The PDK used here is IHP SG13G2 with a modified .lib file: the timing, capacitance and power values were changed, while the .lef, .gds and wire RC files are unchanged. All results below are for the modified .lib, and differ from what the original PDK gives.

--- src/rtl/uart_tx_serial.sv ---
// uart_tx_serial: 8N1 UART transmitter, RCONST clk100 cycles per bit, registered tx/busy
module uart_tx_serial #(
  parameter int RCONST = 868
) (
  input  logic       clk100,
  input  logic       reset,
  input  logic [7:0] sbyte,
  input  logic       send,
  output logic       tx,
  output logic       busy
);
  typedef enum logic {IDLE, SHIFT} state_t;
  state_t state, state_n;
  logic [7:0] data, data_n;
  logic [3:0] idx, idx_n;
  logic [15:0] cnt, cnt_n;
  logic tx_n, last;
  assign last = cnt == 16'(RCONST - 1);
  assign busy = state == SHIFT;
  // idx counts the bit currently on the line: 0 start, 1..8 data, 9 stop
  always_comb begin
    state_n = state;
    data_n = data;
    idx_n = idx;
    cnt_n = cnt;
    tx_n = tx;
    if (state == IDLE) begin
      if (send) begin
        state_n = SHIFT;
        data_n = sbyte;
        idx_n = 4'd0;
        cnt_n = 16'd0;
        tx_n = 1'b0;
      end
    end else if (!last) begin
      cnt_n = cnt + 16'd1;
    end else begin
      cnt_n = 16'd0;
      state_n = idx == 4'd9 ? IDLE : SHIFT;
      idx_n = idx == 4'd9 ? 4'd0 : idx + 4'd1;
      tx_n = idx >= 4'd8 ? 1'b1 : data[idx[2:0]];
    end
  end
  always_ff @(posedge clk100) begin
    if (reset) begin
      state <= IDLE;
      data <= 8'd0;
      idx <= 4'd0;
      cnt <= 16'd0;
      tx <= 1'b1;
    end else begin
      state <= state_n;
      data <= data_n;
      idx <= idx_n;
      cnt <= cnt_n;
      tx <= tx_n;
    end
  end
endmodule

--- config.mk ---
export PLATFORM = ihp-sg13g2
export DESIGN_NAME = uart_tx_serial
export DESIGN_NICKNAME = d
export VERILOG_FILES = /design/src/rtl/uart_tx_serial.sv
export SDC_FILE = /design/constraint.sdc
export NUM_CORES = 1
export LEC_CHECK = 0
export CAP_MARGIN = 5
export CORE_UTILIZATION = 60
export CTS_CLUSTER_DIAMETER = 150
export CTS_CLUSTER_SIZE = 5
export DETAILED_ROUTE_END_ITERATION = 7
export DONT_BUFFER_PORTS = 1
export LIB_FILES = /design/modified/sg13g2_stdcell_typ_1p20V_25C.lib
export PLACE_DENSITY = 0.79
export SYNTH_ARGS = -nofsm -noshare
export SYNTH_HDL_FRONTEND = slang
export SYNTH_SLANG_ARGS = --single-unit
--- constraint.sdc ---
create_clock -name clk100 -period 2.87 [get_ports clk100]
set_input_delay 0.287 -clock clk100 [delete_from_list [all_inputs] [get_ports clk100]]
set_output_delay 0.287 -clock clk100 [all_outputs]
set_load 0.01 [all_outputs]
--- ihp-sg13g2_excerpts/config.mk ---
# From ihp-sg13g2/config.mk (excerpt)
# A value set with ?= is a default, which the design's own settings replace.
export DONT_USE_CELLS += \
sg13g2_lgcp_1 \
sg13g2_sighold \
sg13g2_slgcp_1 \
sg13g2_dfrbp_2
export IO_PLACER_V ?= Metal2
export IO_PLACER_H ?= Metal3
export MIN_ROUTING_LAYER    ?= Metal2
export MAX_ROUTING_LAYER    ?= Metal5
--- ihp-sg13g2_excerpts/tech.lef ---
# From ihp-sg13g2/lef/sg13g2_tech.lef (excerpt)
LAYER Metal1
  TYPE ROUTING ;
  DIRECTION HORIZONTAL ;
  PITCH 0.42 ;
  WIDTH 0.16 ;
END Metal1
LAYER Metal2
  TYPE ROUTING ;
  DIRECTION VERTICAL ;
  PITCH 0.48 ;
  WIDTH 0.20 ;
END Metal2
LAYER Metal3
  TYPE ROUTING ;
  DIRECTION HORIZONTAL ;
  PITCH 0.42 ;
  WIDTH 0.20 ;
END Metal3
LAYER Metal4
  TYPE ROUTING ;
  DIRECTION VERTICAL ;
  PITCH 0.48 ;
  WIDTH 0.20 ;
END Metal4
LAYER Metal5
  TYPE ROUTING ;
  DIRECTION HORIZONTAL ;
  PITCH 0.42 ;
  WIDTH 0.20 ;
END Metal5
# From ihp-sg13g2/lef/sg13g2_stdcell.lef (excerpt)
SITE CoreSite
  CLASS CORE ;
  SIZE 0.48 BY 3.78 ;
END CoreSite
--- ihp-sg13g2_excerpts/setRC.tcl ---
# From ihp-sg13g2/setRC.tcl (excerpt)
# kohm/um and pF/um, for estimates until the routed wires are extracted.
set_layer_rc -layer Metal2 -resistance 2.53519E-03 -capacitance 1.69121E-04
set_layer_rc -layer Metal3 -resistance 1.54329E-03 -capacitance 1.82832E-04
set_layer_rc -layer Metal4 -resistance 6.31424E-04 -capacitance 1.66454E-04
set_layer_rc -layer Metal5 -resistance 6.84051E-04 -capacitance 8.57431E-05
set_wire_rc -signal -resistance 2.07259E-03 -capacitance 1.73072E-04
set_wire_rc -clock -resistance 2.48603E-03 -capacitance 1.44812E-04
--- ihp-sg13g2_excerpts/modified/cells.lib ---
/* modified .lib (not the original values) */
/* An excerpt, not the whole library; the values are the modified ones that the flow read. Cells:
   for some kinds of gate, the type with the most instances after synthesis of the first run. It
   also covers part of the worst setup path after synthesis of the first run. Delay tables are given
   for some arcs of that path, cut to the rows and columns near its slews and loads. Where several
   tables fit an arc's edges, the slowest sets its delay; tables that set no delay on this path are
   left out. The other tables are samples, cut to their first index points. Other cells, attributes
   and tables are omitted. */
/* /design/modified/sg13g2_stdcell_typ_1p20V_25C.lib (modified) */
library (sg13g2_stdcell_typ_1p20V_25C) {
  delay_model : table_lookup;
  capacitive_load_unit (1,pf);
  leakage_power_unit : "1pW";
  time_unit : "1ns";
  voltage_unit : "1V";
  input_threshold_pct_fall : 50;
  input_threshold_pct_rise : 50;
  nom_voltage : 1.2;
  output_threshold_pct_fall : 50;
  output_threshold_pct_rise : 50;
  slew_lower_threshold_pct_fall : 20;
  slew_lower_threshold_pct_rise : 20;
  slew_upper_threshold_pct_fall : 80;
  slew_upper_threshold_pct_rise : 80;
  power_lut_template (POWER_7x7ds1) {
    variable_1 : input_transition_time;
    variable_2 : total_output_net_capacitance;
  }
  lu_table_template (TIMING_DELAY_7x7ds1) {
    variable_1 : input_net_transition;
    variable_2 : total_output_net_capacitance;
  }
  power_lut_template (passive_POWER_7x1ds1) {
    variable_1 : input_transition_time;
  }
  cell (sg13g2_a21oi_1) {
    area : 9.072;
    cell_leakage_power : 279.324;
    pin (Y) {
      direction : "output";
      function : "!((A1*A2)+B1)";
      max_capacitance : 0.3;
      timing () {
        related_pin : "A1";
        timing_sense : negative_unate;
        timing_type : combinational;
        cell_rise (TIMING_DELAY_7x7ds1) {
          index_1 ("0.0186, 0.0966, 0.174");
          index_2 ("0.001, 0.0234, 0.039");
          values ( \
            "0.0820928, 0.31273, 0.470288", \
            "0.127134, 0.369533, 0.527833", \
            "0.151789, 0.417291, 0.577605" \
          );
        }
      }
      internal_power () {
        related_pin : "B1";
        rise_power (POWER_7x7ds1) {
          index_1 ("0.0186, 0.0966");
          index_2 ("0.001, 0.0234");
          values ( \
            "0.00306464, 0.00367611", \
            "0.00298341, 0.00333601" \
          );
        }
      }
    }
    pin (A1) {
      direction : "input";
      capacitance : 0.00229058;
    }
    pin (A2) {
      direction : "input";
      capacitance : 0.00231761;
    }
    pin (B1) {
      direction : "input";
      capacitance : 0.0021875;
    }
  }
  cell (sg13g2_and2_1) {
    area : 9.072;
    cell_leakage_power : 170.636;
    pin (X) {
      direction : "output";
      function : "(A*B)";
      max_capacitance : 0.3;
      timing () {
        related_pin : "A";
        timing_sense : positive_unate;
        timing_type : combinational;
        cell_rise (TIMING_DELAY_7x7ds1) {
          index_1 ("0.0186, 0.0966");
          index_2 ("0.001, 0.0234, 0.039");
          values ( \
            "0.0888387, 0.18101, 0.239572", \
            "0.131973, 0.225448, 0.283908" \
          );
        }
      }
    }
    pin (A) {
      direction : "input";
      capacitance : 0.00272054;
    }
    pin (B) {
      direction : "input";
      capacitance : 0.00271365;
    }
  }
  cell (sg13g2_buf_1) {
    area : 7.2576;
    cell_leakage_power : 135.69;
    pin (X) {
      direction : "output";
      function : "A";
      max_capacitance : 0.3;
      timing () {
        related_pin : "A";
        timing_sense : positive_unate;
        timing_type : combinational;
        cell_rise (TIMING_DELAY_7x7ds1) {
          index_1 ("0.0186, 0.0966");
          index_2 ("0.001, 0.0234, 0.039");
          values ( \
            "0.0497009, 0.115315, 0.158891", \
            "0.0829743, 0.149228, 0.192875" \
          );
        }
      }
    }
    pin (A) {
      direction : "input";
      capacitance : 0.00181071;
    }
  }
  cell (sg13g2_dfrbpq_1) {
    area : 48.9888;
    cell_leakage_power : 980.191;
    pin (Q) {
      direction : "output";
      function : "IQ";
      max_capacitance : 0.3;
      timing () {
        related_pin : "CLK";
        timing_sense : non_unate;
        timing_type : rising_edge;
        cell_fall (TIMING_DELAY_7x7ds1) {
          index_1 ("0.0186, 0.0966, 0.174");
          index_2 ("0.001, 0.0234");
          values ( \
            "0.291599, 0.395233", \
            "0.36268, 0.466552", \
            "0.410465, 0.514282" \
          );
        }
      }
    }
    pin (CLK) {
      direction : "input";
      capacitance : 0.00224344;
      internal_power () {
        rise_power (passive_POWER_7x1ds1) {
          index_1 ("0.0186, 0.0966, 0.174");
          values ( \
            "0.0138085, 0.0133256, 0.0133586" \
          );
        }
      }
    }
    pin (D) {
      direction : "input";
      capacitance : 0.00114989;
    }
    pin (RESET_B) {
      direction : "input";
      capacitance : 0.00412019;
    }
    ff (IQ,IQN) {
      clear : "RESET_B'";
      clocked_on : "CLK";
      next_state : "D";
    }
  }
  cell (sg13g2_inv_1) {
    area : 5.4432;
    cell_leakage_power : 107.735;
    pin (Y) {
      direction : "output";
      function : "!(A)";
      max_capacitance : 0.3;
      timing () {
        related_pin : "A";
        timing_sense : negative_unate;
        timing_type : combinational;
        cell_rise (TIMING_DELAY_7x7ds1) {
          index_1 ("0.0186, 0.0966, 0.174");
          index_2 ("0.001, 0.0234");
          values ( \
            "0.0380447, 0.157059", \
            "0.0736918, 0.235651", \
            "0.0914997, 0.297906" \
          );
        }
      }
    }
    pin (A) {
      direction : "input";
      capacitance : 0.0028101;
    }
  }
  cell (sg13g2_mux2_1) {
    area : 18.144;
    cell_leakage_power : 288.217;
    pin (X) {
      direction : "output";
      function : "(!S*A0)+(S*A1)";
      max_capacitance : 0.3;
      timing () {
        related_pin : "A0";
        timing_sense : positive_unate;
        timing_type : combinational;
        cell_rise (TIMING_DELAY_7x7ds1) {
          index_1 ("0.0186, 0.0966, 0.174");
          index_2 ("0.001, 0.0234, 0.039");
          values ( \
            "0.0972031, 0.184091, 0.238706", \
            "0.140898, 0.228195, 0.282929", \
            "0.170631, 0.259027, 0.313937" \
          );
        }
      }
    }
    pin (A0) {
      direction : "input";
      capacitance : 0.0025303;
    }
    pin (A1) {
      direction : "input";
      capacitance : 0.002625;
    }
    pin (S) {
      direction : "input";
      capacitance : 0.00459578;
    }
  }
  cell (sg13g2_nand2_1) {
    area : 7.2576;
    cell_leakage_power : 101.557;
    pin (Y) {
      direction : "output";
      function : "!(A*B)";
      max_capacitance : 0.3;
      internal_power () {
        related_pin : "B";
        rise_power (POWER_7x7ds1) {
          index_1 ("0.0186, 0.0966");
          index_2 ("0.001, 0.0234");
          values ( \
            "0.00299231, 0.00321864", \
            "0.0027583, 0.00300982" \
          );
        }
      }
    }
    pin (A) {
      direction : "input";
      capacitance : 0.00204901;
    }
    pin (B) {
      direction : "input";
      capacitance : 0.00211447;
    }
  }
  cell (sg13g2_nand4_1) {
    area : 10.8864;
    pin (Y) {
      direction : "output";
      function : "!(A*B*C*D)";
      max_capacitance : 0.3;
      timing () {
        related_pin : "C";
        timing_sense : negative_unate;
        timing_type : combinational;
        cell_fall (TIMING_DELAY_7x7ds1) {
          index_1 ("0.174, 0.3294, 0.6408");
          index_2 ("0.001, 0.0234");
          values ( \
            "0.154681, 0.394594", \
            "0.188039, 0.453589", \
            "0.232903, 0.554161" \
          );
        }
      }
    }
    pin (A) {
      direction : "input";
      capacitance : 0.00203843;
    }
    pin (B) {
      direction : "input";
      capacitance : 0.00213734;
    }
    pin (C) {
      direction : "input";
      capacitance : 0.00215064;
    }
    pin (D) {
      direction : "input";
      capacitance : 0.00212953;
    }
  }
  cell (sg13g2_nor2_1) {
    area : 7.2576;
    cell_leakage_power : 177.456;
    pin (Y) {
      direction : "output";
      function : "!(A+B)";
      max_capacitance : 0.3;
    }
    pin (A) {
      direction : "input";
      capacitance : 0.00228051;
    }
    pin (B) {
      direction : "input";
      capacitance : 0.00218929;
    }
  }
  cell (sg13g2_nor4_2) {
    area : 21.7728;
    pin (Y) {
      direction : "output";
      function : "!(A+B+C+D)";
      max_capacitance : 0.6;
      timing () {
        related_pin : "D";
        timing_sense : negative_unate;
        timing_type : combinational;
        cell_rise (TIMING_DELAY_7x7ds1) {
          index_1 ("0.0186, 0.0966");
          index_2 ("0.001, 0.0468");
          values ( \
            "0.078455, 0.428292", \
            "0.109037, 0.460569" \
          );
        }
      }
    }
    pin (A) {
      direction : "input";
      capacitance : 0.00431916;
    }
    pin (B) {
      direction : "input";
      capacitance : 0.00428787;
    }
    pin (C) {
      direction : "input";
      capacitance : 0.00425404;
    }
    pin (D) {
      direction : "input";
      capacitance : 0.00415048;
    }
  }
  cell (sg13g2_o21ai_1) {
    area : 9.072;
    cell_leakage_power : 235.55;
    pin (Y) {
      direction : "output";
      function : "!((A1+A2)*B1)";
      max_capacitance : 0.3;
      timing () {
        related_pin : "B1";
        timing_sense : negative_unate;
        timing_type : combinational;
        when : "(!A1 * A2)";
        cell_rise (TIMING_DELAY_7x7ds1) {
          index_1 ("0.0186, 0.0966");
          index_2 ("0.001, 0.0234");
          values ( \
            "0.0395791, 0.156833", \
            "0.0754879, 0.222357" \
          );
        }
      }
    }
    pin (A1) {
      direction : "input";
      capacitance : 0.00293325;
    }
    pin (A2) {
      direction : "input";
      capacitance : 0.00290632;
    }
    pin (B1) {
      direction : "input";
      capacitance : 0.00279238;
    }
  }
  cell (sg13g2_or2_1) {
    area : 9.072;
    cell_leakage_power : 218.3;
    pin (X) {
      direction : "output";
      function : "(A+B)";
      max_capacitance : 0.3;
    }
    pin (A) {
      direction : "input";
      capacitance : 0.00271563;
    }
    pin (B) {
      direction : "input";
      capacitance : 0.00252683;
    }
  }
  cell (sg13g2_or4_1) {
    area : 14.5152;
    pin (X) {
      direction : "output";
      function : "(A+B+C+D)";
      max_capacitance : 0.3;
      timing () {
        related_pin : "A";
        timing_sense : positive_unate;
        timing_type : combinational;
        cell_fall (TIMING_DELAY_7x7ds1) {
          index_1 ("0.0186, 0.0966");
          index_2 ("0.001, 0.0234");
          values ( \
            "0.288804, 0.423603", \
            "0.329391, 0.464157" \
          );
        }
      }
    }
    pin (A) {
      direction : "input";
      capacitance : 0.00284664;
    }
    pin (B) {
      direction : "input";
      capacitance : 0.00274687;
    }
    pin (C) {
      direction : "input";
      capacitance : 0.00271083;
    }
    pin (D) {
      direction : "input";
      capacitance : 0.00262052;
    }
  }
  cell (sg13g2_tiehi) {
    area : 7.2576;
    cell_leakage_power : 78.3892;
    pin (L_HI) {
      direction : "output";
      function : "1";
    }
  }
  cell (sg13g2_xor2_1) {
    area : 14.5152;
    cell_leakage_power : 225.477;
    pin (X) {
      direction : "output";
      function : "(A^B)";
      max_capacitance : 0.3;
      timing () {
        related_pin : "A";
        timing_sense : non_unate;
        timing_type : combinational;
        cell_rise (TIMING_DELAY_7x7ds1) {
          index_1 ("0.0186, 0.0966, 0.174");
          index_2 ("0.001, 0.0234, 0.039");
          values ( \
            "0.0769313, 0.249774, 0.368153", \
            "0.114415, 0.293135, 0.411899", \
            "0.137354, 0.329635, 0.449394" \
          );
        }
      }
    }
    pin (A) {
      direction : "input";
      capacitance : 0.00459622;
    }
    pin (B) {
      direction : "input";
      capacitance : 0.00410849;
    }
  }
}
(results with the modified .lib)
### The excerpt's cells in the synthesized netlist of the first run

Cells by type
* nand2_1: count 37, total area 268.5 um^2
* dfrbpq_1: count 30, total area 1469.7 um^2
* a21oi_1: count 18, total area 163.3 um^2
* nor2_1: count 15, total area 108.9 um^2
* o21ai_1: count 9, total area 81.6 um^2
* buf_1: count 7, total area 50.8 um^2
* mux2_1: count 5, total area 90.7 um^2
* xor2_1: count 5, total area 72.6 um^2
* or2_1: count 5, total area 45.4 um^2
* inv_1: count 5, total area 27.2 um^2
* nand4_1: count 4, total area 43.5 um^2
* and2_1: count 4, total area 36.3 um^2
* or4_1: count 2, total area 29.0 um^2
* nor4_2: count 1, total area 21.8 um^2
* tiehi: count 1, total area 7.3 um^2
* other types (13): count 37, total area 440.8 um^2
* all cells: count 185, total area 2957.4 um^2

### Worst setup path after synthesis of the first run, arc by arc

No wires, ideal clock.

* path type: reg2reg
* clock arrival at the launching flip-flop: 0.0000 ns

Arc by arc
* dfrbpq_1: timing arc CLK -> Q, transitions rise -> fall, input transition 0.0000 ns, fanout 5, load capacitance 0.0131 pF, cell delay 0.3308 ns
* or4_1: timing arc A -> X, transitions fall -> fall, input transition 0.0932 ns, fanout 1, load capacitance 0.0040 pF, cell delay 0.3457 ns
* nor4_2: timing arc D -> Y, transitions fall -> rise, input transition 0.0704 ns, fanout 4, load capacitance 0.0090 pF, cell delay 0.1599 ns
* nand4_1: timing arc C -> Y, transitions rise -> fall, input transition 0.1781 ns, fanout 2, load capacitance 0.0066 pF, cell delay 0.2153 ns
* or4_1: timing arc D -> X, transitions fall -> fall, input transition 0.1729 ns, fanout 1, load capacitance 0.0027 pF, cell delay 0.3052 ns
* o21ai_1: timing arc B1 -> Y, transitions fall -> rise, input transition 0.0664 ns, fanout 1, load capacitance 0.0011 pF, cell delay 0.0624 ns

* arrival time: 1.4194 ns
* data required time: 2.6124 ns
* setup slack: 1.1931 ns

(results with the modified .lib)
==> results of run 1 <==
cells in the final DEF (no fill, tap or decap):
cell type	n
a22oi_1	3
nor3_1	2
mux4_1	2
xor2_1	5
o21ai_1	9
buf_1	3
dfrbpq_1	30
nand2b_1	4
inv_1	5
or2_1	5
and2_1	4
and3_1	2
nand4_1	4
or4_1	2
tiehi	30
a21oi_1	18
nor4_1	1
xnor2_1	2
nand2_1	37
and4_1	1
nor4_2	1
nand3b_1	2
buf_4	9
buf_2	2
nand3_1	11
mux2_1	5
nor2b_1	5
or3_1	1
a221oi_1	1
nor2_1	15
per-layer routing:
layer	vias up	routed length, µm	GRT usage
Metal5	-	0	0
Metal4	0	241	0.004915
Metal3	51	2029	0.1004
Metal2	608	2615	0.1769
Metal1	701	-	-
cells by family (layout without fill, tap and decap cells):
kind of cell / count (synthesis) / after routing / synth area share
multiplexers: 7 / 7 / 0.05644
other: 1 / 30 / 0.002454
XOR/XNOR: 7 / 7 / 0.03436
AND/OR/NAND/NOR: 97 / 97 / 0.2847
AO/OA/AOI/OAI: 31 / 31 / 0.09874
buffers and inverters: 12 / 19 / 0.02638
flip-flops: 30 / 30 / 0.4970
stage by stage:
step / total power (W) / hold WS [ns] / cells / cell area (µm²)
finish: 0.001054 / 0.1685 / 221 / 3288
detailed placement: 0.0007636 / 0.4015 / 210 / 3139
global placement: 0.0007623 / 0.3972 / 210 / 3139
floorplan: 0.0007584 / 0.4740 / 214 / 3168
global route: 0.001083 / 0.1679 / 221 / 3288
CTS: 0.001059 / 0.1749 / 221 / 3288
flip-flops by register name (all words and copies together) (netlist names):
signal,flops
cnt,16
data,8
busy,1
idx,4
tx,1
layout make-up:
cell class | instances | area, µm² | area share
sequential | 30 | 1470 | 0.4470
multi-input combinational | 142 | 1403 | 0.4266
tie | 30 | 217.7 | 0.06623
clock buffer | 11 | 148.8 | 0.04525
inverter | 5 | 27.22 | 0.008278
timing repair buffer | 3 | 21.77 | 0.006623
path summary, 6_finish.rpt:
| check | from | to | slack [ns] | cells past startpoint |
|---|---|---|---|---|
| worst max-delay path | cnt[6] | idx[0] | 0.87 | 4 |
| worst min register to register | data[3] | data[3] | 0.54 | 2 |
| worst min-delay path | reset | cnt[4] | 0.17 | 1 |
| worst max register to register | cnt[6] | idx[0] | 0.87 | 4 |
critical path, delay by kind of cell (launching register included):
family          cells  cell delay [ns]
flops               1             0.45
compound gates      1             0.36
simple gates        3             0.88
cell usage after synthesis:
library cell  number  area (µm²)
dfrbpq_1          30        1470
a221oi_1           1       14.52
a21oi_1           18       163.3
nand2b_1           4       36.29
xor2_1             5       72.58
and3_1             2       25.40
mux2_1             5       90.72
o21ai_1            9       81.65
xnor2_1            2       29.03
nor2_1            15       108.9
nor4_2             1       21.77
nand2_1           37       268.5
tiehi              1       7.258
nand3_1           11       99.79
mux4_1             2       76.20
a22oi_1            3       32.55
or3_1              1       12.70
inv_1              5       27.22
and2_1             4       36.29
buf_1              7       50.80
nor4_1             1       10.89
and4_1             1       14.52
or4_1              2       29.03
nor2b_1            5       45.36
nand3b_1           2       25.40
or2_1              5       45.36
nand4_1            4       43.55
nor3_1             2       18.14
where the power goes:
group	internal [W]	switching (W)
registers	0.000719	0.00000487
clock network	0.000208	0.0000894
logic	0.0000150	0.0000181
total	0.000942	0.000112
==> qor.txt, run 1 <==
Mapped Cells: 185
status: completed
RSZ-0062 raised after global routing: no
IO Port Bufs: 0
Max Clock Freq: 500.5 MHz
Ys Warns: 1
gp weighted congestion: 0.4988
post_cts resized: 0
Wirelength per Cell: 22.10 µm
Worst Tran Pin Value: 0.3768 ns
tapcells inserted: 0
TritonCTS Buffers: 9
pwr/cell area: 320.7 nW/µm²
worst min path class: in -> reg
H-tree depth: 3
Post-CTS Setup Bufs: 0
Avg Cell Area, Syn: 15.99 µm²
Pre-antenna DRT Iters: 4
Die W: 105.2 µm
Peak VDD IR: 0.003338 V
vias: 1360
Final Cycle Share: 0.6962
Antenna diodes: 0
Die Y-Extent: 105.2 µm
Seq/Total Area, Yosys: 0.4970
crit path DAT: 1.89 ns
LEAKAGE: 154.5 nW
Mapped Area: 2957 µm²
first-pass GRT wire length: 8150 µm
WL final: 4885 µm
CTS tree: done
IO Pins: 13
Site Rows: 18
fillers: 223
core area: 4736 µm²
Initial Util: 0.6245
nets: 232
number of synthesized register bits: 30
hold buffer count at cts: 0
final hold violations: 0
type of origin of the critical path: flip-flop
Worst Path Max Fanout: 6
Max transition margin: 0.8497
clk sinks: 30
Final Max Slew Viols: 0
share of cells above drive strength 1: 0.05430
largest net degree at the start of global routing: 26
Total GRT Usage: 0.06792
setup TNS: 0 ns
final setup margin: 0.8719 ns
max-fanout violation count: 0
Slowest-stage cell, CP: dfrbpq_1
total gr overflow: 0
area delta synth->final: 11.17%
Routed Antenna Nets: 0
post-DP HPWL: 3619 µm
Largest stage delay, worst path: 0.45 ns
Residual DRC: 0
Worst EP required: 2.76 ns
critical path type: reg -> reg
Max-Cap Viols: 0
synth unique cells: 28
vias in the first global route: 1384
Setup WS pre-CTS: 0.9096 ns
die area: 11070 µm²
CTS Root Cell: buf_4
clk_skew: 0.007370 ns
initial antenna violation count: 0
Clock Path Buffers: 2
drt first-iter violations: 72
Vias/cell: 6.154
CP Capture Type: flip-flop
worst-path cell chain: nand2_1, nor4_1, nand3_1, a221oi_1
clk slew on worst S/H paths: 0.03 ns
min cycle time layout: 1.998 ns
utilization after layout: 0.6943
count of final setup violators: 0
Worst-Skew Late Latency: 0.21 ns
Power figures use the tool's default switching activity.
==> inputs of run 2 (changes only) <==
==> constraint.sdc (replaced) <==
create_clock -name clk100 -period 2.03 [get_ports clk100]
set_input_delay 0.203 -clock clk100 [delete_from_list [all_inputs] [get_ports clk100]]
set_output_delay 0.203 -clock clk100 [all_outputs]
set_load 0.01 [all_outputs]
(results with the modified .lib)
==> qor.txt, run 2 (synthesis gave the netlist of run 1 again) <==
status: completed (unchanged)
count of final setup violators: 0 (unchanged)
post-DP HPWL: 3610 µm (was 3619 µm)
pwr/cell area: 444.7 nW/µm² (was 320.7 nW/µm²)
Initial Util: 0.6245 (unchanged)
max-fanout violation count: 0 (unchanged)
WL final: 4808 µm (was 4885 µm)
Post-CTS Setup Bufs: 0 (unchanged)
LEAKAGE: 152.8 nW (was 154.5 nW)
clk_skew: 0.004896 ns (was 0.007370 ns)
Antenna diodes: 0 (unchanged)
TritonCTS Buffers: 9 (unchanged)
DP Area: 3190 µm² (was 3139 µm²)
Die Y-Extent: 105.2 µm (unchanged)
Wirelength per Cell: 21.09 µm (was 22.10 µm)
vias in the first global route: 1370 (was 1384)
hold buffer count at cts: 0 (unchanged)
Peak VDD IR: 0.004435 V (was 0.003338 V)
setup TNS: 0 ns (unchanged)
clock network power share: 0.276 (was 0.282)
initial antenna violation count: 0 (unchanged)
Site Rows: 18 (unchanged)
Vias/cell: 5.930 (was 6.154)
core area: 4736 µm² (unchanged)
largest net degree at the start of global routing: 26 (unchanged)
vias: 1352 (was 1360)
nets: 239 (was 232)
final hold violations: 0 (unchanged)
Residual DRC: 0 (unchanged)
Worst Path Max Fanout: 5 (was 6)
first-pass GRT wire length: 8100 µm (was 8150 µm)
Metal2 Wirelength: 2516 µm (was 2615 µm)
type of origin of the critical path: flip-flop (unchanged)
Final Cycle Share: 0.9254 (was 0.6962)
CTS tree: done (unchanged)
share of cells above drive strength 1: 0.05263 (was 0.05430)
share of power burned in registers: 0.690 (was 0.687)
Die W: 105.2 µm (unchanged)
top flop regs: cnt: 16 flops, data: 8 flops, idx: 4 flops (unchanged)
worst min path class: in -> reg (unchanged)
Pre-antenna DRT Iters: 4 (unchanged)
RSZ-0062 raised after global routing: no (unchanged)
total gr overflow: 0 (unchanged)
commonest cells after routing, fill and taps aside: nand2_1 (37), dfrbpq_1 (30), tiehi (30), a21oi_1 (18), nor2_1 (15) (unchanged)
IO Port Bufs: 0 (unchanged)
Clock Path Buffers: 2 (unchanged)
H-tree depth: 3 (unchanged)
Psw: 0.0001501 W (was 0.0001123 W)
Metal4 Routed Length: 366 µm (was 241 µm)
IO Pins: 13 (unchanged)
Internal: 0.001334 W (was 0.0009420 W)
drt first-iter violations: 151 (was 72)
Logic pwr share: 0.034 (was 0.031)
CP Capture Type: flip-flop (unchanged)
area delta synth->final: 12.88% (was 11.17%)
post_cts resized: 0 (unchanged)
Final Max Slew Viols: 0 (unchanged)
most common cell after layout, fill and taps aside: nand2_1 (unchanged)
Max transition margin: 0.8514 (was 0.8497)
Largest register FFs: 16 (unchanged)
critical path type: reg -> reg (unchanged)
crit path DAT: 1.83 ns (was 1.89 ns)
gp weighted congestion: 0.4915 (was 0.4988)
final instance area: 3339 µm² (was 3288 µm²)
Max-Cap Viols: 0 (unchanged)
clk sinks: 30 (unchanged)
DR WL Metal3: 1887 µm (was 2029 µm)
Max Clock Freq: 532.3 MHz (was 500.5 MHz)
Worst Tran Pin Value: 0.3726 ns (was 0.3768 ns)
CTS Root Cell: buf_4 (unchanged)
Sw Ratio: 0.1011 (was 0.1065)
Reg with most FFs: cnt (unchanged)
clk slew on worst S/H paths: 0.04 ns (was 0.03 ns)
min cycle time layout: 1.879 ns (was 1.998 ns)
Total GRT Usage: 0.06811 (was 0.06792)
Routed Antenna Nets: 0 (unchanged)
utilization after layout: 0.7050 (was 0.6943)
die area: 11070 µm² (unchanged)
Worst EP required: 1.98 ns (was 2.76 ns)
Worst-Skew Late Latency: 0.21 ns (about the same)
tapcells inserted: 0 (unchanged)
run 2: cell types whose count changed in the layout (fill, tap and decap cells not counted):
cell	delta
buf_1	+7
run 2: critical path, cell delays in order, from the launching register on:
cell,delay (ns)
dfrbpq_1,0.38
or4_1,0.38
nor4_2,0.20
nand4_1,0.26
or4_1,0.33
o21ai_1,0.07
run 2: per-stage QoR:
stage,total power (W),hold slack [ns],std cells,setup WS (ns)
global placement,0.001081,0.3115,217,0.2583
global route,0.001529,0.08698,228,0.007242
finish,0.001485,0.08846,228,0.1514
CTS,0.001491,0.09176,228,0.1618
detailed placement,0.001083,0.3152,217,0.1900
floorplan,0.001072,0.3900,214,0.3531
run 2: worst paths after layout:
path	slack, ns	cells past startpoint	from	end
worst min-delay path	0.09	1	reset	cnt[15]
worst max register to register	0.15	5	cnt[4]	idx[3]
worst min register to register	0.53	2	data[3]	data[3]
worst max-delay path	0.15	5	cnt[4]	idx[3]
run 2: area by class of cell:
cell class                      instances  area [µm²]
Tie cell                               30       217.7
Timing Repair Buffer                   10       72.58
Multi-Input combinational cell        142        1403
Inverter                                5       27.22
Clock buffer                           11       148.8
Fill cell                             213        1397
Sequential cell                        30        1470
run 2: metal layers:
metal   global-route usage  part of all wire
Metal3             0.09977              0.39
Metal4            0.005362             0.076
Metal2              0.1783              0.52
Metal5                   0            0.0077
run 2: power by group through the flow:
stage / clock network [W] / logic (W) / registers [W]
after global placement: 0 / 0.0000474 / 0.00103
after detailed placement: 0 / 0.0000490 / 0.00103
final: 0.000410 / 0.0000512 / 0.00102
after global routing: 0.000447 / 0.0000587 / 0.00102
after floorplan: 0 / 0.0000405 / 0.00103
after CTS: 0.000418 / 0.0000497 / 0.00102
==> inputs of run 3 (changes only) <==
--- a/config.mk
+++ b/config.mk
@@ -6,6 +6,7 @@
 export NUM_CORES = 1
 export LEC_CHECK = 0
 export CAP_MARGIN = 5
+export CORE_MARGIN = 20
 export CORE_UTILIZATION = 60
 export CTS_CLUSTER_DIAMETER = 150
 export CTS_CLUSTER_SIZE = 5
(results with the modified .lib)
==> qor.txt, run 3 (synthesis gave the netlist of run 1 again) <==
status: completed (unchanged)
final setup margin: 0.1197 ns (was 0.1514 ns)
Max transition margin: 0.8452 (was 0.8514)
Routed Antenna Nets: 0 (unchanged)
Slowest-stage cell, CP: dfrbpq_1 (unchanged)
CTS tree: done (unchanged)
Max-Cap Viols: 0 (unchanged)
Worst Tran Pin Value: 0.3882 ns (was 0.3726 ns)
worst-path cell chain: or4_1, nor4_2, nand3_1, a221oi_1 (was or4_1, nor4_2, nand4_1, or4_1, o21ai_1)
Residual DRC: 0 (unchanged)
post-DP HPWL: 3539 µm (was 3610 µm)
Max Clock Freq: 523.5 MHz (was 532.3 MHz)
setup TNS: 0 ns (unchanged)
Largest register FFs: 16 (unchanged)
Die W: 110.2 µm (was 105.2 µm)
top flop regs: cnt: 16 flops, data: 8 flops, idx: 4 flops (unchanged)
CP Capture Type: flip-flop (unchanged)
Total GRT Usage: 0.05531 (was 0.06811)
min cycle time layout: 1.910 ns (was 1.879 ns)
Antenna diodes: 0 (unchanged)
Initial Util: 0.6613 (was 0.6245)
Pre-antenna DRT Iters: 4 (unchanged)
Largest stage delay, worst path: 0.39 ns (was 0.38 ns)
fillers: 206 (was 213)
count of final setup violators: 0 (unchanged)
gp weighted congestion: 0.5017 (was 0.4915)
commonest cells after routing, fill and taps aside: nand2_1 (37), dfrbpq_1 (30), tiehi (30), a21oi_1 (18), nor2_1 (15) (unchanged)
final hold violations: 0 (unchanged)
H-tree depth: 3 (unchanged)
largest net degree at the start of global routing: 26 (unchanged)
LEAKAGE: 126.5 nW (was 152.8 nW)
vias in the first global route: 1281 (was 1370)
hold buffer count at cts: 0 (unchanged)
Worst EP required: 1.90 ns (was 1.98 ns)
IO Port Bufs: 0 (unchanged)
most common cell after layout, fill and taps aside: nand2_1 (unchanged)
core area: 4473 µm² (was 4736 µm²)
die area: 12150 µm² (was 11070 µm²)
Worst Hold Depth: 1 (unchanged)
post_cts resized: 0 (unchanged)
Final Max Slew Viols: 0 (unchanged)
max-fanout violation count: 0 (unchanged)
Worst-Skew Late Latency: 0.20 ns (was 0.21 ns)
critical path type: reg -> reg (unchanged)
nets: 234 (was 239)
clk slew on worst S/H paths: 0.03 ns (was 0.04 ns)
clk_skew: 0.003496 ns (was 0.004896 ns)
Clock Path Buffers: 2 (unchanged)
Die Y-Extent: 110.2 µm (was 105.2 µm)
first-pass GRT wire length: 7459 µm (was 8100 µm)
Reg with most FFs: cnt (unchanged)
clk sinks: 30 (unchanged)
Vias/cell: 5.709 (was 5.930)
vias: 1273 (was 1352)
share of cells above drive strength 1: 0.05381 (was 0.05263)
Final Cycle Share: 0.9410 (was 0.9254)
worst min path class: in -> reg (unchanged)
initial antenna violation count: 0 (unchanged)
worst r2r path cells: 4 (was 5)
Peak VDD IR: 0.006392 V (was 0.004435 V)
Post-CTS Setup Bufs: 0 (unchanged)
type of origin of the critical path: flip-flop (unchanged)
Setup WS pre-CTS: 0.1400 ns (was 0.1900 ns)
Site Rows: 17 (was 18)
Worst Path Max Fanout: 5 (unchanged)
IO Pins: 13 (unchanged)
r2r setup slk: 0.12 ns (was 0.15 ns)
total gr overflow: 0 (unchanged)
TritonCTS Buffers: 9 (unchanged)
drt first-iter violations: 64 (was 151)
tapcells inserted: 0 (unchanged)
area delta synth->final: 11.66% (was 12.88%)
crit path DAT: 1.78 ns (was 1.83 ns)
WL final: 4559 µm (was 4808 µm)
Wirelength per Cell: 20.44 µm (was 21.09 µm)
CTS Root Cell: buf_4 (unchanged)
pwr/cell area: 448.3 nW/µm² (was 444.7 nW/µm²)
RSZ-0062 raised after global routing: no (unchanged)
[run 3: worst paths after layout]
kind / start / to
max: cnt[4] / idx[0]
min: reset / cnt[4]
max reg2reg: cnt[4] / idx[0]
min reg2reg: data[5] / data[5]
[run 3: layout make-up]
| cell class | count | area (µm²) | share of cell area |
|---|---|---|---|
| Sequential cell | 30 | 1470 | 0.4451 |
| Timing Repair Buffer | 5 | 36.29 | 0.01099 |
| Multi-Input combinational cell | 142 | 1403 | 0.4247 |
| Inverter | 5 | 27.22 | 0.008242 |
| Tie cell | 30 | 217.7 | 0.06593 |
| Clock buffer | 11 | 148.8 | 0.04505 |
[run 3: critical path, delay by kind of cell, from the launching register on]
kind / cells / cell delay (ns)
simple gates: 3 / 0.83
compound gates: 1 / 0.36
flops: 1 / 0.39
[run 3: per-stage QoR]
step / util / power, W / instance area [µm²] / hold WS (ns) / std cells
floorplan: - / 0.001072 / 3168 / 0.3900 / 214
global placement: 0.7051 / 0.001079 / 3153 / 0.3142 / 212
detailed placement: 0.7051 / 0.001081 / 3153 / 0.3148 / 212
CTS: 0.7383 / 0.001488 / 3302 / 0.09212 / 223
global route: 0.7383 / 0.001520 / 3302 / 0.07897 / 223
finish: 0.7383 / 0.001480 / 3302 / 0.08490 / 223
[run 3: where the power goes]
part           internal (W)  total (W)  switching, W
Sequential          0.00102    0.00102    0.00000722
Combinational     0.0000225  0.0000474     0.0000249
Clock              0.000293   0.000408      0.000115
[run 3: layer usage]
layer / up-vias / track usage / routed length [µm]
Metal1: 709 / - / -
Metal2: 554 / 0.1418 / 2542
Metal5: - / 0 / 0
Metal4: 0 / 0 / 71
Metal3: 10 / 0.08650 / 1944
